## config.mk

```make
export PLATFORM = asap7
export DESIGN_NAME = hanoi_move_seq_flat
export DESIGN_NICKNAME = d
export VERILOG_FILES = /design/src/rtl/hanoi_move_seq_pkg.sv /design/src/rtl/hanoi_move_seq_if.sv /design/src/rtl/hanoi_move_seq_move_calc.sv /design/src/rtl/hanoi_move_seq.sv /design/src/flat_wrapper.sv
export SDC_FILE = /design/constraint.sdc
export NUM_CORES = 1
export LEC_CHECK = 0
export ABC_AREA = 1
export BUFFER_PORTS_ARGS = -buffer_cell BUFx4_ASAP7_75t_R
export CORE_UTILIZATION = 40
export CORNER = BC
export DETAILED_ROUTE_END_ITERATION = 16
export GPL_ROUTABILITY_DRIVEN = 0
export HOLD_SLACK_MARGIN = 10.0
export SYNTH_ARGS = -nofsm -noshare
export SYNTH_HDL_FRONTEND = slang
export SYNTH_HIERARCHICAL = 1
export SYNTH_MINIMUM_KEEP_SIZE = 0
export SYNTH_SLANG_ARGS = --single-unit
```

## constraint.sdc

```tcl
# times in ps, capacitances in fF
create_clock -name clk -period 450 [get_ports clk]
set_clock_uncertainty 15 [all_clocks]
set_input_delay 45 -clock clk [delete_from_list [all_inputs] [get_ports clk]]
set_output_delay 45 -clock clk [all_outputs]
set_load 0.5 [all_outputs]
```

## src/rtl/hanoi_move_seq_pkg.sv

```systemverilog
// Shared types and helpers for the Hanoi move sequencer.
// Peg ids, FSM states and the 1<->2 peg relabelling.
package hanoi_pkg;

  typedef logic [1:0] peg_t;

  typedef enum logic [1:0] {
    IDLE = 2'd0,
    RUN  = 2'd1,
    DONE = 2'd2
  } state_t;

  localparam peg_t PEG_SRC = 2'd0;
  localparam peg_t PEG_DST = 2'd2;

  function automatic peg_t peg_swap12(
    input peg_t p
  );
    peg_t r;
    unique case (p)
      2'd1:    r = 2'd2;
      2'd2:    r = 2'd1;
      default: r = p;
    endcase
    return r;
  endfunction

  function automatic peg_t mod3(
    input logic [15:0] v
  );
    logic [15:0] r;
    r = v % 16'd3;
    return r[1:0];
  endfunction

endpackage

```

## src/rtl/hanoi_move_seq_if.sv

```systemverilog
// Move handshake and status bundle of the sequencer.
// master = sequencer side, slave = consumer side.
interface hanoi_move_seq_if
  import hanoi_pkg::*;
#(
  parameter int S = 3
);
  localparam int CW = $clog2(S + 1);

  logic              start;
  peg_t              fr;
  peg_t              to;
  logic              move_valid;
  logic              move_ready;
  logic [S-1:0]      move_idx;
  logic [3*CW-1:0]   peg_cnt;
  logic              busy;
  logic              done;

  modport master (
    input  start,
    input  move_ready,
    output fr,
    output to,
    output move_valid,
    output move_idx,
    output peg_cnt,
    output busy,
    output done
  );

  modport slave (
    output start,
    output move_ready,
    input  fr,
    input  to,
    input  move_valid,
    input  move_idx,
    input  peg_cnt,
    input  busy,
    input  done
  );

endinterface

```

## src/rtl/hanoi_move_seq_move_calc.sv

```systemverilog
// Closed-form Hanoi move k -> (fr, to).
// Even ring counts relabel pegs 1/2 so the tower lands on peg 2.
module hanoi_move_calc
  import hanoi_pkg::*;
#(
  parameter int S = 3
) (
  input  logic [S-1:0] k,
  output peg_t         fr,
  output peg_t         to
);

  logic [S-1:0] lo;
  logic [S-1:0] hi;
  logic [S:0]   hi1;
  peg_t         raw_fr;
  peg_t         raw_to;

  // raw pegs from the bit tricks, widened so k=2^S-1 does not wrap
  always_comb begin
    lo     = k & (k - 1'b1);
    hi     = k | (k - 1'b1);
    hi1    = {1'b0, hi} + 1'b1;
    raw_fr = mod3(16'(lo));
    raw_to = mod3(16'(hi1));
  end

  // parity relabel
  always_comb begin
    fr = raw_fr;
    to = raw_to;
    if ((S % 2) == 0) begin
      fr = peg_swap12(raw_fr);
      to = peg_swap12(raw_to);
    end
  end

endmodule

```

## src/rtl/hanoi_move_seq.sv

```systemverilog
// Hanoi move sequencer: one optimal move per handshake,
// plus per-peg ring counts, all outputs registered.
module hanoi_move_seq
  import hanoi_pkg::*;
#(
  parameter int S = 3
) (
  input logic             clk,
  input logic             rst,
  hanoi_move_seq_if.master m
);

  localparam int          CW     = $clog2(S + 1);
  localparam logic [S-1:0] K_LAST = {S{1'b1}};
  localparam logic [S-1:0] K_ONE  = S'(1);
  localparam logic [CW-1:0] C_ALL = CW'(S);

  state_t        state;
  logic [S-1:0]  k;
  logic [S-1:0]  k_next;
  logic [CW-1:0] cnt [3];
  peg_t          c_fr;
  peg_t          c_to;
  logic          hs;
  logic          load;

  assign hs   = m.move_valid & m.move_ready;
  assign load = m.start & (state != RUN);

  // next move index; the calc sees it so fr/to register with k
  always_comb begin
    k_next = k;
    if (load) begin
      k_next = K_ONE;
    end else if (state == RUN && hs && k != K_LAST) begin
      k_next = k + 1'b1;
    end
  end

  hanoi_move_calc #(
    .S(S)
  ) u_calc (
    .k (k_next),
    .fr(c_fr),
    .to(c_to)
  );

  // sequencer FSM with registered move outputs
  always_ff @(posedge clk or negedge rst) begin
    if (!rst) begin
      state        <= IDLE;
      k            <= '0;
      m.fr         <= PEG_SRC;
      m.to         <= PEG_SRC;
      m.move_valid <= 1'b0;
      m.move_idx   <= '0;
      m.busy       <= 1'b0;
      m.done       <= 1'b0;
    end else begin
      unique case (state)
        IDLE, DONE: begin
          if (m.start) begin
            state        <= RUN;
            k            <= k_next;
            m.fr         <= c_fr;
            m.to         <= c_to;
            m.move_idx   <= k_next;
            m.move_valid <= 1'b1;
            m.busy       <= 1'b1;
            m.done       <= 1'b0;
          end
        end
        RUN: begin
          if (hs) begin
            if (k == K_LAST) begin
              state        <= DONE;
              m.move_valid <= 1'b0;
              m.move_idx   <= '0;
              m.busy       <= 1'b0;
              m.done       <= 1'b1;
            end else begin
              k          <= k_next;
              m.fr       <= c_fr;
              m.to       <= c_to;
              m.move_idx <= k_next;
            end
          end
        end
        default: begin
          state <= IDLE;
        end
      endcase
    end
  end

  // per-peg ring counts follow each accepted move
  always_ff @(posedge clk or negedge rst) begin
    if (!rst) begin
      cnt[0] <= C_ALL;
      cnt[1] <= '0;
      cnt[2] <= '0;
    end else if (load) begin
      cnt[0] <= C_ALL;
      cnt[1] <= '0;
      cnt[2] <= '0;
    end else if (hs) begin
      for (int p = 0; p < 3; p++) begin
        if (m.fr == peg_t'(p)) begin
          cnt[p] <= cnt[p] - 1'b1;
        end else if (m.to == peg_t'(p)) begin
          cnt[p] <= cnt[p] + 1'b1;
        end
      end
    end
  end

  assign m.peg_cnt = {cnt[2], cnt[1], cnt[0]};

endmodule

```

## src/flat_wrapper.sv

```systemverilog
// flat-port wrapper written by rule: the top's interface ports become plain ports
module hanoi_move_seq_flat import hanoi_pkg::*;
#(
  parameter int S = 3
)
  (clk, rst, m_start, m_move_ready, m_fr, m_to, m_move_valid, m_move_idx, m_peg_cnt, m_busy, m_done);
  hanoi_move_seq_if #(.S(S)) m_i ();
  input logic clk;
  input logic rst;
  input wire logic [$bits(m_i.start)-1:0] m_start;
  input wire logic [$bits(m_i.move_ready)-1:0] m_move_ready;
  output wire logic [$bits(m_i.fr)-1:0] m_fr;
  output wire logic [$bits(m_i.to)-1:0] m_to;
  output wire logic [$bits(m_i.move_valid)-1:0] m_move_valid;
  output wire logic [$bits(m_i.move_idx)-1:0] m_move_idx;
  output wire logic [$bits(m_i.peg_cnt)-1:0] m_peg_cnt;
  output wire logic [$bits(m_i.busy)-1:0] m_busy;
  output wire logic [$bits(m_i.done)-1:0] m_done;
  assign m_i.start = m_start;
  assign m_i.move_ready = m_move_ready;
  assign m_fr = m_i.fr;
  assign m_to = m_i.to;
  assign m_move_valid = m_i.move_valid;
  assign m_move_idx = m_i.move_idx;
  assign m_peg_cnt = m_i.peg_cnt;
  assign m_busy = m_i.busy;
  assign m_done = m_i.done;
  hanoi_move_seq #(.S(S)) u_core (.clk(clk), .rst(rst), .m(m_i));
endmodule
```

Yosys cells after proc, flatten, opt, wreduce, memory -nomap -nowiden
Cells that the tools add are included. W data, S select, Z words.

Flip-flop bits (word level): 20. Bits of input ports: 4. Output and inout port bits: 16. Logic and storage cells: 93.

$add $sub $neg: 9. Mux-type cells: 37. Reductions and logical operators: 18. Equality and inequality tests: 13. Bitwise gates (word level): 4. Divide/modulo/power cells: 2.

Operators by type and width (count): $mux W2 (15); $mux W3 (7); $mod A3 B2 Y16 const B (1); $mod A4 B2 Y16 const B (1); $mux W6 (2); $pmux W2 S2 (3); $pmux W3 S2 (2); $reduce_bool A3 Y1 (3); $reduce_and A4 Y1 (2); $add A2 B1 Y2 const B (3); $eq A2 B1 Y1 const B (3); $eq A2 B2 Y1 const B (3); $logic_not A2 Y1 (3); $mux W1 (6); $ne A2 B2 Y1 const B (3); $reduce_and A2 Y1 (3); $reduce_and A3 Y1 (2); $sub A2 B1 Y2 const B (3); $add A3 B1 Y4 const B (1); $ne A2 B1 Y1 const B (2); $pmux W1 S2 (2); $reduce_bool A2 Y1 (2); $add A3 B1 Y3 const B (1); $and A3 B3 Y3 (1); 7 further kinds (9).

Depth between registers and ports, before layout
Gate-level depths: netlist (run 1).

Depth in word-level cells: 12. Gate-level depth with buffers: 10. Depth with buffers taken out: 10.

Modules after synthesis
The synthesis (run 1) kept the hierarchy.

By module, submodules not included: hanoi_move_seq (instances 1, area each 19.873 sq um, seq. area each 7.582 sq um, cells an instance 145); hanoi_move_calc (instances 1, area each 1.050 sq um, seq. area each 0.000 sq um, cells an instance 11).

Least setup slack after synthesis (run 1)
Ideal clock, no wire load.

Kind: register to register. Start point: register u_core.k[1]. End point: register, netlist name u_core/m.to[1]. Path buffers: 0. Stages on the path, launching flop included: 10. Library setup time: 15.0 ps. Data required time: 420.0 ps. Clock period less this slack: 224.7 ps. Data arrival time: 194.7 ps. Path slack: 225.3 ps. Cell sequence: DFFASRHQNx1 INVx2 NAND2x1 NOR2x1 OR3x1 AOI21x1 NOR2x1 OAI21x1 INVx1 OAI21x1.

Word-level cells in the longest chain between the ends: 11. Elaborated cells between the ends (all ways): 16. Those cells by class: 3 x add/sub; 1 x div; 3 x eq/ne; 6 x mux; 1 x bitwise; 2 x reduce/logical.

Ends and longest elaborated chain: from (decl) (RTL line hanoi_move_seq.sv:19) `logic [S-1:0] k;`; from (signal assigned) (RTL line hanoi_move_seq.sv:64) `k <= k_next;`; from (signal assigned) (RTL line hanoi_move_seq.sv:82) `k <= k_next;`; branches (longest 2 deep; another with $add A3 B1 Y3); $mux W3 * (RTL line hanoi_move_seq.sv:35) `end else if (state == RUN && hs && k != K_LAST) begin`; $mux W3 * (RTL line hanoi_move_seq.sv:33) `if (load) begin`; net u_core.k_next[1] (RTL line hanoi_move_seq.sv:20) `logic [S-1:0] k_next;`; $sub A3 B1 Y3 (RTL line hanoi_move_seq_move_calc.sv:22) `hi = k | (k - 1'b1);`; $or A3 B3 Y3 * (RTL line hanoi_move_seq_move_calc.sv:22); $add A3 B1 Y4 * (RTL line hanoi_move_seq_move_calc.sv:23) `hi1 = {1'b0, hi} + 1'b1;`; $mod A4 B2 Y16 * (RTL line hanoi_move_seq_pkg.sv:32) `r = v % 16'd3;`; net u_core.c_to[1] (RTL line hanoi_move_seq.sv:23) `peg_t c_to;`; $mux W2 (RTL line hanoi_move_seq.sv:75) `if (k == K_LAST) begin`; $mux W2 (RTL line hanoi_move_seq.sv:74) `if (hs) begin`; $pmux W2 S2 * (RTL line hanoi_move_seq.sv:60) `unique case (state)`.

Mark *: on every way through the listed nets, which the timed path passes. The select of a mux whose other input is x is not followed. A chain may end at the register's enable or synchronous reset.

Worst setup path after layout (run 1)
Start point: register u_core.k[0]. End point: register, netlist name u_core/m.to[1].

Word-level cells in the longest chain between the ends: 11. Elaborated cells between the ends (all ways): 16. Those cells by class: 3 x add/sub; 1 x div; 3 x eq/ne; 6 x mux; 1 x bitwise; 2 x reduce/logical.

Ends and longest elaborated chain (RTL line): branches (longest 2 deep; another with $add A3 B1 Y3); $mux W3 * (hanoi_move_seq.sv:35); $mux W3 * (hanoi_move_seq.sv:33); net u_core.k_next[1] (hanoi_move_seq.sv:20); $sub A3 B1 Y3 (hanoi_move_seq_move_calc.sv:22); $or A3 B3 Y3 * (hanoi_move_seq_move_calc.sv:22); $add A3 B1 Y4 * (hanoi_move_seq_move_calc.sv:23); $mod A4 B2 Y16 * (hanoi_move_seq_pkg.sv:32); net u_core.c_to[1] (hanoi_move_seq.sv:23); $mux W2 (hanoi_move_seq.sv:75); $mux W2 (hanoi_move_seq.sv:74); $pmux W2 S2 * (hanoi_move_seq.sv:60).

Marked as above.

==> metrics.md, run 1 <==
| Metric | Value |
|---|---|
| Asr flop ratio synth | `100%` |
| Status | `completed` |
| Fmax | `4.17 GHz` |
| Post-synthesis register bit count | `20` |
| Slew margin rel. | `62.9%` |
| Post-layout nets | `204` |
| # port buffers | `19` |
| Core area | `50.4 µm²` |
| R2r setup slk | `210 ps` |
| Critical path launch point type | `flop` |
| Die width | `9.23 µm` |
| Clock Tree Root | `BUFx2` |
| CTS Buf Count | `3` |
| CTS max path bufs | `2` |
| Placed Area | `25.0 µm²` |
| Synth Area per Inst | `0.134 µm²` |
| R2R cell count | `9` |
| Antenna Nets Post-Route | `0` |
| Pre-CTS setup slack | `214 ps` |
| Ratio of cells with drive above 1 in the final layout | `29.6%` |
| Slew @ Worst Pin | `119 ps` |
| Total number of yosys warnings | `34` |
| Worst setup path startpoint | `u_core/k[0]` |
| Post-Syn Instances | `between 150 and 200` |
| Reg clk slew, reported paths | `roughly 26 ps` |
| Global Route Usage Sum | `5.58%` |
| DR vias | `1339` |
| Count leader, synth | `NAND2x1` |
| Routed WL | `~360 µm` |
| Number of global-route vias before repair | `1301` |
| IO Pins | `20` |
| WP data arrival | `247 ps` |
| Die height | `9.23 µm` |
| Worst-path fanout max | `4` |
| Setup Fix Bufs, Post-CTS | `0` |
| Slew Limit Fails | `0` |
| Syn-to-layout area delta | `22.4%` |
| Cell Pwr Density | `20500 mW/mm²` |
| Grt total ovfl | `0` |
| Synth Cell Area | `20.9 µm²` |
| PnR worst setup slack | `210 ps` |
| Worst skew pair latency | `around 35 ps` |
| FF-to-FF End | `u_core/m.to[1]` |
| Prevailing post-synth register cell | `DFFASRHQNx1` |
| CTS sink cnt | `20` |
| Starting Density | `between 40 and 50%` |
| Final Cell Area | `~26 µm²` |
| Worst hold path type | `input port to async pin` |
| VDD IR max | `around 2600 µV` |
| Synth unique cells | `26` |
| Pin count of the biggest net entering global routing | `19` |
| CP required | `about 460 ps` |
| RR Startpoint | `u_core/k[0]` |
| Global-route wire length before repair | `607 µm` |
| First DRT Iteration DRCs | `8` |
| Setup Crit Path Kind | `flop to flop` |
| Setup TNS | `0 ps` |
| Avg Vias per Cell | `5.33` |
| Unrepaired setup endpoints after global routing | `false` |
| CP Capture Type | `flop` |
| # DRC | `0` |
| DP HPWL | `296 µm` |
| Dominant cell type by area after synthesis | `DFFASRHQNx1` |
| Tcrit/Tclk final | `53.3%` |
| Wire length per cell | `1.44 µm` |
| CTS tree | `done` |
| H-tree lvl count | `1` |
| Synth area leaders | `DFFASRHQNx1 (36%), OAI21x1 (14%), NAND2x1 (13%)` |
| Die area | `85.2 µm²` |
| Final number of hold-violating endpoints | `0` |
| Seq/Total Area, Yosys | `36.2%` |
| Synth cell count leaders | `NAND2x1 (31), OAI21x1 (25), INVx1 (22)` |
| Row Count | `26` |
| Pwr Total | `~0.00052 W` |
| Final setup fails | `0` |
| Max Cap Viol | `0` |
| CP endpoint | `u_core/m.to[1]` |
| Tmin final | `240 ps` |
| Leakage | `13.0 nW` |
| # diodes | `0` |
| First drt pass iteration count | `2` |
| Top-area cell type share of the netlist area | `36.2%` |
==> per-layer routing <==
layer	track usage (%)	vias to the layer above	wire (µm)
M1	-	539	-
M2	12.1	750	144
M3	11.6	35	190
M4	1.14	15	14
M5	2.29	0	12
M6	0	0	0
M7	0	-	0
==> placed cells by master, fill, tap and decap left out, types with 3 or more instances in the layout <==
| cell | n |
|---|---|
| NAND2x1 | 31 |
| OAI21x1 | 25 |
| INVx1 | 22 |
| DFFASRHQNx1 | 20 |
| TIEHIx1 | 20 |
| BUFx4 | 19 |
| INVx2 | 7 |
| AOI21x1 | 7 |
| NOR2x1 | 7 |
| BUFx2 | 6 |
| NOR2x2 | 5 |
| XNOR2x2 | 4 |
| NAND2x2 | 3 |
| XOR2x2 | 3 |
==> cell families after synthesis <==
family,after synthesis,share of synthesized area (%)
buf+inv,37,10.1
compound gates,36,20.4
other cells,1,0.209
simple gates,55,27.7
flops,20,36.2
xor+xnor,7,5.37
==> through the flow <==
| step | cells | hold slack (ps) | util [%] |
|---|---|---|---|
| 6_report | 251 | 19.9 | 50.8 |
| 5_1_grt | 251 | 20.1 | 50.8 |
| 4_1_cts | 251 | 19.4 | 50.8 |
| 3_5_place_dp | 244 | 23.8 | 49.6 |
| 3_3_place_gp | 244 | 23.2 | 49.6 |
| 2_1_floorplan | 175 | 4.21 | - |
==> how the worst min path moves through the flow <==
stage	depth (start not counted)	to	slack [ps]
final	3	u_core/state[0]	20
after global routing	3	u_core/m.peg_cnt[5]	20
after global placement	1	u_core/m.done	23
after CTS	3	u_core/m.peg_cnt[5]	19
after floorplan	0	u_core/m.peg_cnt[0]	4
after detailed placement	1	u_core/m.move_idx[1]	24
==> power by group <==
part           leakage, nW  internal (W)  switching [W]
Clock                0.283     0.0000191      0.0000216
Combinational         10.4      0.000152       0.000194
Sequential            2.26      0.000106      0.0000324
==> critical path: stages, from the launching register on <==
cell and delay, ps:
DFFASRHQNx1 57, INVx3 15, NAND2x1 17, NOR2x1 17, OR3x1 34, AOI21x1 26, NOR2x1 16, OAI21x1 10
INVx1 8, OAI21x1 9
==> flip-flops by register name (all words and copies together), names as in the netlist <==
signal             count
u_core/m.peg_cnt       6
u_core/k               3
u_core/m.move_idx      3
u_core/m.fr            2
u_core/m.to            2
u_core/state           2
u_core/m.busy          1
u_core/m.done          1
==> layout make-up <==
class                      instances  area (µm²)
clock buffer                       4       0.394
fill                             263        24.8
inverter                          35        1.90
multi-input combinational         98        11.2
sequential                        20        7.58
tap                               52        1.52
tie                               20       0.875
timing repair buffer              22        2.16
==> timing repair <==
item,CTS,global route
hold buffers,3,0
hold endpoints to repair,20,0
setup endpoints to repair,0,0
gates resized for setup,0,0
Power figures use the tool's default switching activity.
==> inputs of run 2 (changes only) <==
- clock period: 450 -> 200 ps (I/O delays scaled with it)
==> run 2 against run 1 <==
The run now ends with negative setup slack unresolved. Clock power increased by 61%. Sequential power grew 120%. Critical path type unchanged. Count of clock-buffer cells in the layout is 1 lower. Fmax is 17% higher. Largest cell class unchanged. Design area grew 11%. Highest routed layer unchanged. Global-route usage up 0.37 points. Die area unchanged.
==> metrics.md, run 2 (synthesis gave the netlist of run 1 again) <==
| Metric | Value |
|---|---|
| Routed WL | `384 µm (+6.1%)` |
| Commonest non-fill, non-tap cell in the layout | `NAND2x1` |
| Max reg flops | `6 (unchanged)` |
| Reg clk slew, reported paths | `24 ps (-2 ps)` |
| Worst-path fanout max | `4 (unchanged)` |
| Max Cap Viol | `0 (unchanged)` |
| DP HPWL | `326 µm (+10%)` |
| Die height | `9.23 µm (unchanged)` |
| Core area | `50.4 µm² (unchanged)` |
| R2R cell count | `9 (unchanged)` |
| Post-layout nets | `234 (+15%)` |
| Placed Area | `27.4 µm² (+9.7%)` |
| Die width | `9.23 µm (unchanged)` |
| CTS tree | `done` |
| VDD IR max | `7640 µV (+190%)` |
| Pwr Total | `0.00131 W (+150%)` |
| Top delay family on crit path | `simple AND/OR/NAND/NOR gates` |
| First drt pass iteration count | `2 (unchanged)` |
| Global-route wire length before repair | `659 µm (+8.6%)` |
| Ratio of cells with drive above 1 in the final layout | `41.2% (+12 points)` |
| PnR worst setup slack | `-4.51 ps (-215 ps)` |
| Final setup fails | `4 (+4)` |
| Slew @ Worst Pin | `72.4 ps (-46.3 ps)` |
| R2r setup slk | `-5 ps (-215 ps)` |
| Tmin final | `205 ps (-35.1 ps)` |
| Row Count | `26 (unchanged)` |
| Clock Tree Root | `BUFx2` |
| # DRC | `0 (unchanged)` |
| CTS max path bufs | `2 (unchanged)` |
| Status | `finished with violations` |
| Antenna Nets Post-Route | `0 (unchanged)` |
| Wire length per cell | `1.37 µm (-4.9%)` |
| Final Cell Area | `28.4 µm² (+11%)` |
| # diodes | `0 (unchanged)` |
| Global Route Usage Sum | `5.95% (+0.37 points)` |
| WP data arrival | `211 ps (-36 ps)` |
| Tcrit/Tclk final | `102% (+49 points)` |
| Final number of hold-violating endpoints | `0 (unchanged)` |
| Cell Pwr Density | `46200 mW/mm² (+130%)` |
| Slew Limit Fails | `0 (unchanged)` |
| Critical path buffers and inverters | `2 (unchanged)` |
| Avg Vias per Cell | `5.30 (-0.65%)` |
| Slew margin rel. | `77.4% (+14 points)` |
| Worst hold path type | `input port to flop` |
| Number of global-route vias before repair | `1482 (+14%)` |
| Commonest non-fill, non-tap cells in the layout | `NAND2x1 (29), BUFx3 (26), OAI21x1 (25)` |
| Unrepaired setup endpoints after global routing | `true` |
| DR vias | `1484 (+11%)` |
| Leakage | `16.0 nW (+23%)` |
| Critical Path Max Stage Delay | `55 ps (-3 ps)` |
| Fin Hold WS | `13.6 ps (-6.27 ps)` |
| # port buffers | `19 (unchanged)` |
| IO Pins | `20 (unchanged)` |
| Grt total ovfl | `0 (unchanged)` |
| Pin count of the biggest net entering global routing | `21 (+2)` |
| Number of cells on the critical path | `9 (unchanged)` |
| CP Capture Type | `flop` |
| Worst skew pair latency | `34 ps (about the same)` |
| Critical path launch point type | `flop` |
| Pre-CTS setup slack | `-2.64 ps (-217 ps)` |
| Setup TNS | `-12.5 ps (-12.5 ps)` |
| Critical path cell sequence | `INVx3 > NAND2x2 > NOR2x2 > OR3x2 > AOI21x1 > NOR2x1 > OAI21x1 > INVx1 > OAI21x1` |
| CTS Buf Count | `3 (unchanged)` |
| Die area | `85.2 µm² (unchanged)` |
| CTS sink cnt | `20 (unchanged)` |
| Failing checks | `negative setup slack` |
| CP required | `207 ps (-251 ps)` |
| RR Startpoint | `u_core/k[0]` |
| FF-to-FF End | `u_core/m.to[1]` |
| Syn-to-layout area delta | `35.5%` |
| H-tree lvl count | `1 (unchanged)` |
| Crit path top cell by count | `OAI21x1` |
| Worst setup path startpoint | `u_core/k[0]` |
| Starting Density | `41.5% (unchanged)` |
| CP endpoint | `u_core/m.to[1]` |
| Fmax | `4.89 GHz (+17%)` |
| Setup Crit Path Kind | `flop to flop` |
| Crit-path slowest cell | `DFFASRHQNx1` |
| First DRT Iteration DRCs | `23 (+15)` |
-- run 2: changes by cell type in the layout (fill, tap and decap cells not counted), sizes merged --
cell / delta
BUF: +29
-- run 2: final cells by class --
cell class	instances	area (µm²)
inverter	35	1.92
multi-input combinational	98	11.4
timing repair buffer	52	4.87
tap	52	1.52
sequential	20	7.58
tie	20	0.875
clock buffer	3	0.219
fill	293	22.1
-- run 2: stage by stage --
step,cells,utilization (%)
after floorplan,175,-
after global placement,268,54.4
after detailed placement,268,54.4
after CTS,280,56.2
after global routing,280,56.2
final,280,56.2
-- run 2: where the power goes --
part / switching, W / leakage [nW] / total (W) / internal, W
Clock: 0.0000449 / 0.130 / 0.0000655 / 0.0000206
Combinational: 0.000485 / 13.6 / 0.000938 / 0.000452
Sequential: 0.0000676 / 2.26 / 0.000306 / 0.000238
Total: 0.000598 / 16.0 / 0.00131 / 0.000711
-- run 2: timing repair --
action | in CTS | in global routing
gates resized for setup | 0 | 1
setup buffers | 4 | 0
endpoints found under the hold margin | 24 | 0
hold buffers | 5 | 0
endpoints found under the setup margin | 4 | 4
pin swaps | 5 | 3
-- run 2: layer usage --
layer | GRT usage (%) | vias up | routed length [µm]
M1 | - | 598 | -
M2 | 12.9 | 820 | 155
M3 | 12.1 | 50 | 194
M4 | 1.19 | 16 | 19
M5 | 2.73 | 0 | 15
M6 | 0 | 0 | 0
M7 | 0 | - | 0
-- run 2: how the worst min path moves through the flow --
stage,start,endpoint,cells after the start
global placement,rst,u_core/m.peg_cnt[3],1
detailed placement,rst,u_core/m.peg_cnt[2],1
floorplan,rst,u_core/m.peg_cnt[0],0
global route,m_start,u_core/m.busy,5
finish,m_start,u_core/m.busy,5
CTS,m_start,u_core/m.busy,5
-- run 2: worst register-to-register path, delay by kind of cell, from the launching register on --
family / cells / stage delay (ps)
flip-flops: 1 / 55
AND/OR/NAND/NOR: 4 / 63
buffers and inverters: 2 / 19
AO/OA/AOI/OAI: 3 / 41
